==> src/rtl/dmem_access.sv <==
// Data-memory access unit: aligns loads/stores onto an 8-byte bus, extends load data, flags misalignment.
// Latency: 2 cycles from acceptance to done with same-cycle addr_ok/data_ok; misaligned access completes in 1.
// Backpressure: stall = req_valid & ~flush & (state != DONE); the bus request is held until addr_ok.
module dmem_access #(
  parameter int XLEN = 64
) (
  input  logic            clk,
  input  logic            reset,
  input  logic            req_valid,
  input  logic            memread,
  input  logic            memwrite,
  input  logic [1:0]      msize,
  input  logic            mem_unsigned,
  input  logic [XLEN-1:0] addr,
  input  logic [XLEN-1:0] wdata,
  input  logic            flush,
  output logic            dreq_valid,
  output logic [XLEN-1:0] dreq_addr,
  output logic [2:0]      dreq_size,
  output logic [7:0]      dreq_strobe,
  output logic [XLEN-1:0] dreq_data,
  input  logic            dresp_addr_ok,
  input  logic            dresp_data_ok,
  input  logic [XLEN-1:0] dresp_data,
  output logic [XLEN-1:0] memread_data,
  output logic            done,
  output logic            stall,
  output logic            misalign
);

  typedef enum logic [1:0] {IDLE, REQ, WAIT, DONE} stateT;

  typedef struct packed {
    logic [XLEN-1:0] addr;
    logic [2:0]      size;
    logic [7:0]      strobe;
    logic [XLEN-1:0] data;
  } dreqT;

  stateT           state;
  stateT           stateNext;
  dreqT            reqQ;
  dreqT            reqNew;
  logic [2:0]      offQ;
  logic [1:0]      sizeQ;
  logic            loadQ;
  logic            unsignedQ;
  logic            misQ;
  logic            flushedQ;
  logic [XLEN-1:0] resultQ;

  logic            accept;
  logic            aligned;
  logic            respTaken;
  logic            flushNow;
  logic [7:0]      sizeMask;

  // Shift the bus word down to the accessed bytes, then sign- or zero-extend to XLEN.
  function automatic logic [XLEN-1:0] extendLoad(input logic [XLEN-1:0] raw,
                                                 input logic [2:0] off,
                                                 input logic [1:0] sz,
                                                 input logic uns);
    logic [XLEN-1:0] s;
    s = raw >> {off, 3'b000};
    case (sz)
      2'd0:    extendLoad = {{(XLEN-8){~uns & s[7]}}, s[7:0]};
      2'd1:    extendLoad = {{(XLEN-16){~uns & s[15]}}, s[15:0]};
      2'd2:    extendLoad = {{(XLEN-32){~uns & s[31]}}, s[31:0]};
      default: extendLoad = s;
    endcase
  endfunction

  assign accept    = (state == IDLE) & req_valid & ~flush;
  assign respTaken = ((state == REQ) & dresp_addr_ok & dresp_data_ok) |
                     ((state == WAIT) & dresp_data_ok);
  // A flush seen on the completion cycle itself must also squash the result.
  assign flushNow  = flushedQ | flush;

  // Alignment check and the bus request that an accepted access will issue.
  always_comb begin
    aligned  = 1'b1;
    sizeMask = 8'h01;
    case (msize)
      2'd0: begin aligned = 1'b1;               sizeMask = 8'h01; end
      2'd1: begin aligned = ~addr[0];           sizeMask = 8'h03; end
      2'd2: begin aligned = (addr[1:0] == 2'b00);  sizeMask = 8'h0F; end
      default: begin aligned = (addr[2:0] == 3'b000); sizeMask = 8'hFF; end
    endcase
    reqNew        = '0;
    reqNew.addr   = {addr[XLEN-1:3], 3'b000};
    reqNew.size   = {1'b0, msize};
    reqNew.strobe = memwrite ? (sizeMask << addr[2:0]) : 8'h00;
    reqNew.data   = memwrite ? (wdata << {addr[2:0], 3'b000}) : '0;
  end

  // State register.
  always_ff @(posedge clk or negedge reset) begin
    if (!reset) state <= IDLE;
    else        state <= stateNext;
  end

  // Next-state logic; data_ok before addr_ok in REQ is deliberately ignored.
  always_comb begin
    stateNext = state;
    case (state)
      IDLE: if (accept) stateNext = aligned ? REQ : DONE;
      REQ:  if (dresp_addr_ok) stateNext = dresp_data_ok ? DONE : WAIT;
      WAIT: if (dresp_data_ok) stateNext = DONE;
      default: stateNext = IDLE;
    endcase
  end

  // Capture request fields on acceptance, track squashes, and latch the load result.
  always_ff @(posedge clk or negedge reset) begin
    if (!reset) begin
      reqQ      <= '0;
      offQ      <= '0;
      sizeQ     <= '0;
      loadQ     <= 1'b0;
      unsignedQ <= 1'b0;
      misQ      <= 1'b0;
      flushedQ  <= 1'b0;
      resultQ   <= '0;
    end else if (accept && aligned) begin
      reqQ      <= reqNew;
      offQ      <= addr[2:0];
      sizeQ     <= msize;
      loadQ     <= memread;
      unsignedQ <= mem_unsigned;
      misQ      <= 1'b0;
      flushedQ  <= 1'b0;
      resultQ   <= '0;
    end else if (accept) begin
      misQ      <= 1'b1;
      flushedQ  <= 1'b0;
      resultQ   <= '0;
    end else begin
      if (((state == REQ) || (state == WAIT)) && flush) flushedQ <= 1'b1;
      if (respTaken)
        resultQ <= (loadQ && !flushNow) ? extendLoad(dresp_data, offQ, sizeQ, unsignedQ) : '0;
    end
  end

  // Outputs decoded from state and held registers.
  always_comb begin
    dreq_valid   = (state == REQ);
    dreq_addr    = reqQ.addr;
    dreq_size    = reqQ.size;
    dreq_strobe  = reqQ.strobe;
    dreq_data    = reqQ.data;
    memread_data = resultQ;
    done         = (state == DONE) & ~flushedQ;
    misalign     = (state == DONE) & misQ & ~flushedQ;
    stall        = req_valid & ~flush & (state != DONE);
  end

endmodule
==> config.mk <==
export PLATFORM = ihp-sg13g2
export DESIGN_NAME = dmem_access
export DESIGN_NICKNAME = d
export VERILOG_FILES = /design/src/rtl/dmem_access.sv
export SDC_FILE = /design/constraint.sdc
export NUM_CORES = 1
export LEC_CHECK = 0
export CORE_MARGIN = 22
export CORE_UTILIZATION = 42
export DETAILED_ROUTE_END_ITERATION = 8
export DONT_BUFFER_PORTS = 1
export GPL_TIMING_DRIVEN = 0
export PLACE_DENSITY = 0.59
export SETUP_SLACK_MARGIN = 0.1
export SYNTH_ARGS = -nofsm -noshare
export SYNTH_HDL_FRONTEND = slang
export SYNTH_SLANG_ARGS = --single-unit
==> constraint.sdc <==
create_clock -name clk -period 1.55 [get_ports clk]
set_input_delay 0.0775 -clock clk [delete_from_list [all_inputs] [get_ports clk]]
set_output_delay 0.0775 -clock clk [all_outputs]
set_load 0.01 [all_outputs]
==> results.toml <==
[timing]
fin_worst_skew_ns = 0.0186
drv_fanout = 0
setup_viol = 41
relSlewSlack = 0.831
period_needed_ns = 1.64
post-route-period-util = 1.06
setup_tns_ns = -1.93
whs_ns = -0.0752
tightest_slew_ns = 0.423
final-max-slew-violation-count = 0
fin_ws_ns = -0.0950
finalHoldViolCount = 28
rsz0062_at_grt = "true"
fmax_mhz = 608

[setup_path]
cp.required_ns = 1.72
worstSetupEndpointType = "flop"
worstPathMaxFanout = 8
worstPathArrival_ns = 1.81
crit_type = "flop to flop"
critPathLaunchType = "flop"

[drt]
drcViolationCount = 0
viasPerCell = 7.57
drt_iter0_drc = 863
wirelength_mm = 67.9
avgRoutedWirePerCell_um = 49.5
firstDrtPassIters = 4
via_count = 10390
antenna_left = 0

[global_routing]
grt_pass1_wl_mm = 93.9
use_metal3 = 0.195
use_metal4 = 0.00788
grt_max_degree = 202
antenna_found_initial = 0
overflow = 0
grt_usage = 0.119
grtUsagemetal2 = 0.282
grt_most_used_layer = "Metal2"
first_global_vias = 10390

[logic_synthesis]
syn_avg_cell_area_um2 = 18.8
synth-seq-cells = 208
netlist_area_mm2 = 0.0210
synthXorXnorAreaFrac = 0
netlist_top_cells_area = "dfrbpq_1, mux2_1, mux4_1, nand2_1, o21ai_1"
synthMuxAreaShare = 0.203
synth_compound_area_frac = 0.118
synth-seq-area-share = 0.484
synth_most_common_cell = "dfrbpq_1"
synth_cells = 1121
synth_top_flop_cell = "dfrbpq_1"
synthSimpleGateAreaFrac = 0.135
synth_comb_area_leader = "multiplexers"
synth_top_area_share = 0.484
synthTopCellsByCount = "dfrbpq_1, nand2_1, mux2_1"
ys_types = 32
yosysTopAreaCell = "dfrbpq_1"
yosys_warnings = 1

[placement]
dp.cells = 1216
port_buffers = 0
dp_hpwl_mm = 52.1
pre_cts_ws_ns = -0.718
gp_congestion = 0.626
placement.cell_area_mm2 = 0.0217

[finish]
antenna_cells = 0
areaGrowthSynthToFinish_pct = 23.1
fillers = 2633
finalInstanceArea_mm2 = 0.0259
nets = 1575
drive_gt1_frac = 0.144
final-instance-count-excl-fill = 1372

[power]
p_leak_uw = 1.72
power_density_mw_per_mm2 = 815
ir_drop_mv = 19.5

[min_path]
hp-class = "input port to async pin"

[floorplanning]
start_util = 0.422
ios = 410
rows = 59
design.die.area_mm2 = 0.0717
core_mm2 = 0.0499
die_x_um = 268
tapCellCount = 0
die_h_um = 268

[cts]
clock-sinks = 208
cts_buffers = 31
htree_num_levels = 2
cts_root_buf = "buf_8"
clk_pin_slew_ns = 0.03
ctsLongestPathBuffers = 3
cts_tree = "done"
clock_latency_ns = 0.31

[run_status]
violations = "negative hold slack, negative setup slack"
status = "finished with violations"

[run]
max_cap_viol_count = 0
==> state kept, by name, summed over array words and instances (netlist names) <==
name	flops
unsignedQ	1
dreq_strobe	8
misQ	1
flushedQ	1
dreq_data	64
loadQ	1
state	2
dreq_addr	61
memread_data	64
offQ	3
sizeQ	2
==> area by class of cell <==
class	count	area, µm²	share of cell area
multi-input cells	773	9720	0.375
inverters	30	171	0.00658
tie cells	4	29.0	0.00112
repair buffers	215	3140	0.121
clock buffers	33	1390	0.0536
flip-flops and latches	208	10200	0.393
plain buffers	109	1270	0.0489
==> layout by cell type (no fill, tap or decap), types with 4 or more instances in the layout <==
cell type,count
o21ai_1,112
buf_8,21
a21o_1,5
nor2_1,15
mux4_1,49
a21oi_1,55
dlygate4sd3_1,90
and2_1,21
a22oi_1,81
dfrbpq_1,205
nand2_1,145
nor3_2,5
nor3_1,6
nand2_2,11
inv_1,28
buf_16,44
nand4_1,11
nor2b_1,34
buf_4,35
nand3_1,68
nor4_2,8
mux2_1,129
tielo,4
buf_1,104
buf_2,63
==> through the flow <==
step	total power (µW)	util
floorplan	13900	-
global placement	15400	0.422
detailed placement	15700	0.436
CTS	20700	0.511
global route	21800	0.519
finish	21100	0.519
==> repair_timing <==
action                                  CTS  global route
setup buffers                            22            11
gates resized for setup                 124            48
hold endpoints to repair                102             1
hold buffers                             89             1
endpoints found under the setup margin  174           152
pin swaps                                14            16
==> worst paths after layout <==
kind | end | cells past startpoint | from | slack [ns]
worst max-delay path | memread_data[55] | 13 | offQ[0] | -0.09
worst min-delay path | dreq_addr[35] | 0 | reset | -0.08
worst max register to register | memread_data[55] | 13 | offQ[0] | -0.09
worst min register to register | flushedQ | 2 | flushedQ | 0.31
max in group asynchronous | dreq_addr[55] | 1 | reset | 1.06
min in group clk | dreq_data[18] | 4 | wdata[10] | 0.03
==> routing by layer <==
layer	wire length, µm	up-vias
Metal4	4470	10
Metal1	-	4771
Metal3	31500	510
Metal5	55	-
Metal2	31900	5099
==> logic make-up (layout without fill, tap and decap cells) <==
kind of cell | Yosys count | in the layout
mux | 181 | 181
compound gates | 255 | 255
other cells | 1 | 4
simple gates | 337 | 337
flops | 208 | 208
buf+inv | 139 | 387
==> power breakdown <==
part           internal (µW)  switching [µW]  total [µW]
Combinational           2960            2660        5620
Sequential              9690            1350       11000
Clock                   2840            1600        4450
Total                  15500            5620       21100
==> worst max-delay path: stages (launching register included) <==
cell	delay (ns)
dfrbpq_2	0.20
buf_16	0.08
buf_16	0.07
mux2_2	0.18
mux4_1	0.20
and2_1	0.09
buf_8	0.08
o21ai_1	0.13
buf_4	0.15
buf_16	0.08
buf_16	0.06
buf_16	0.06
buf_16	0.07
nand3_1	0.07
Note: power is estimated with default switching activity, not from simulation.
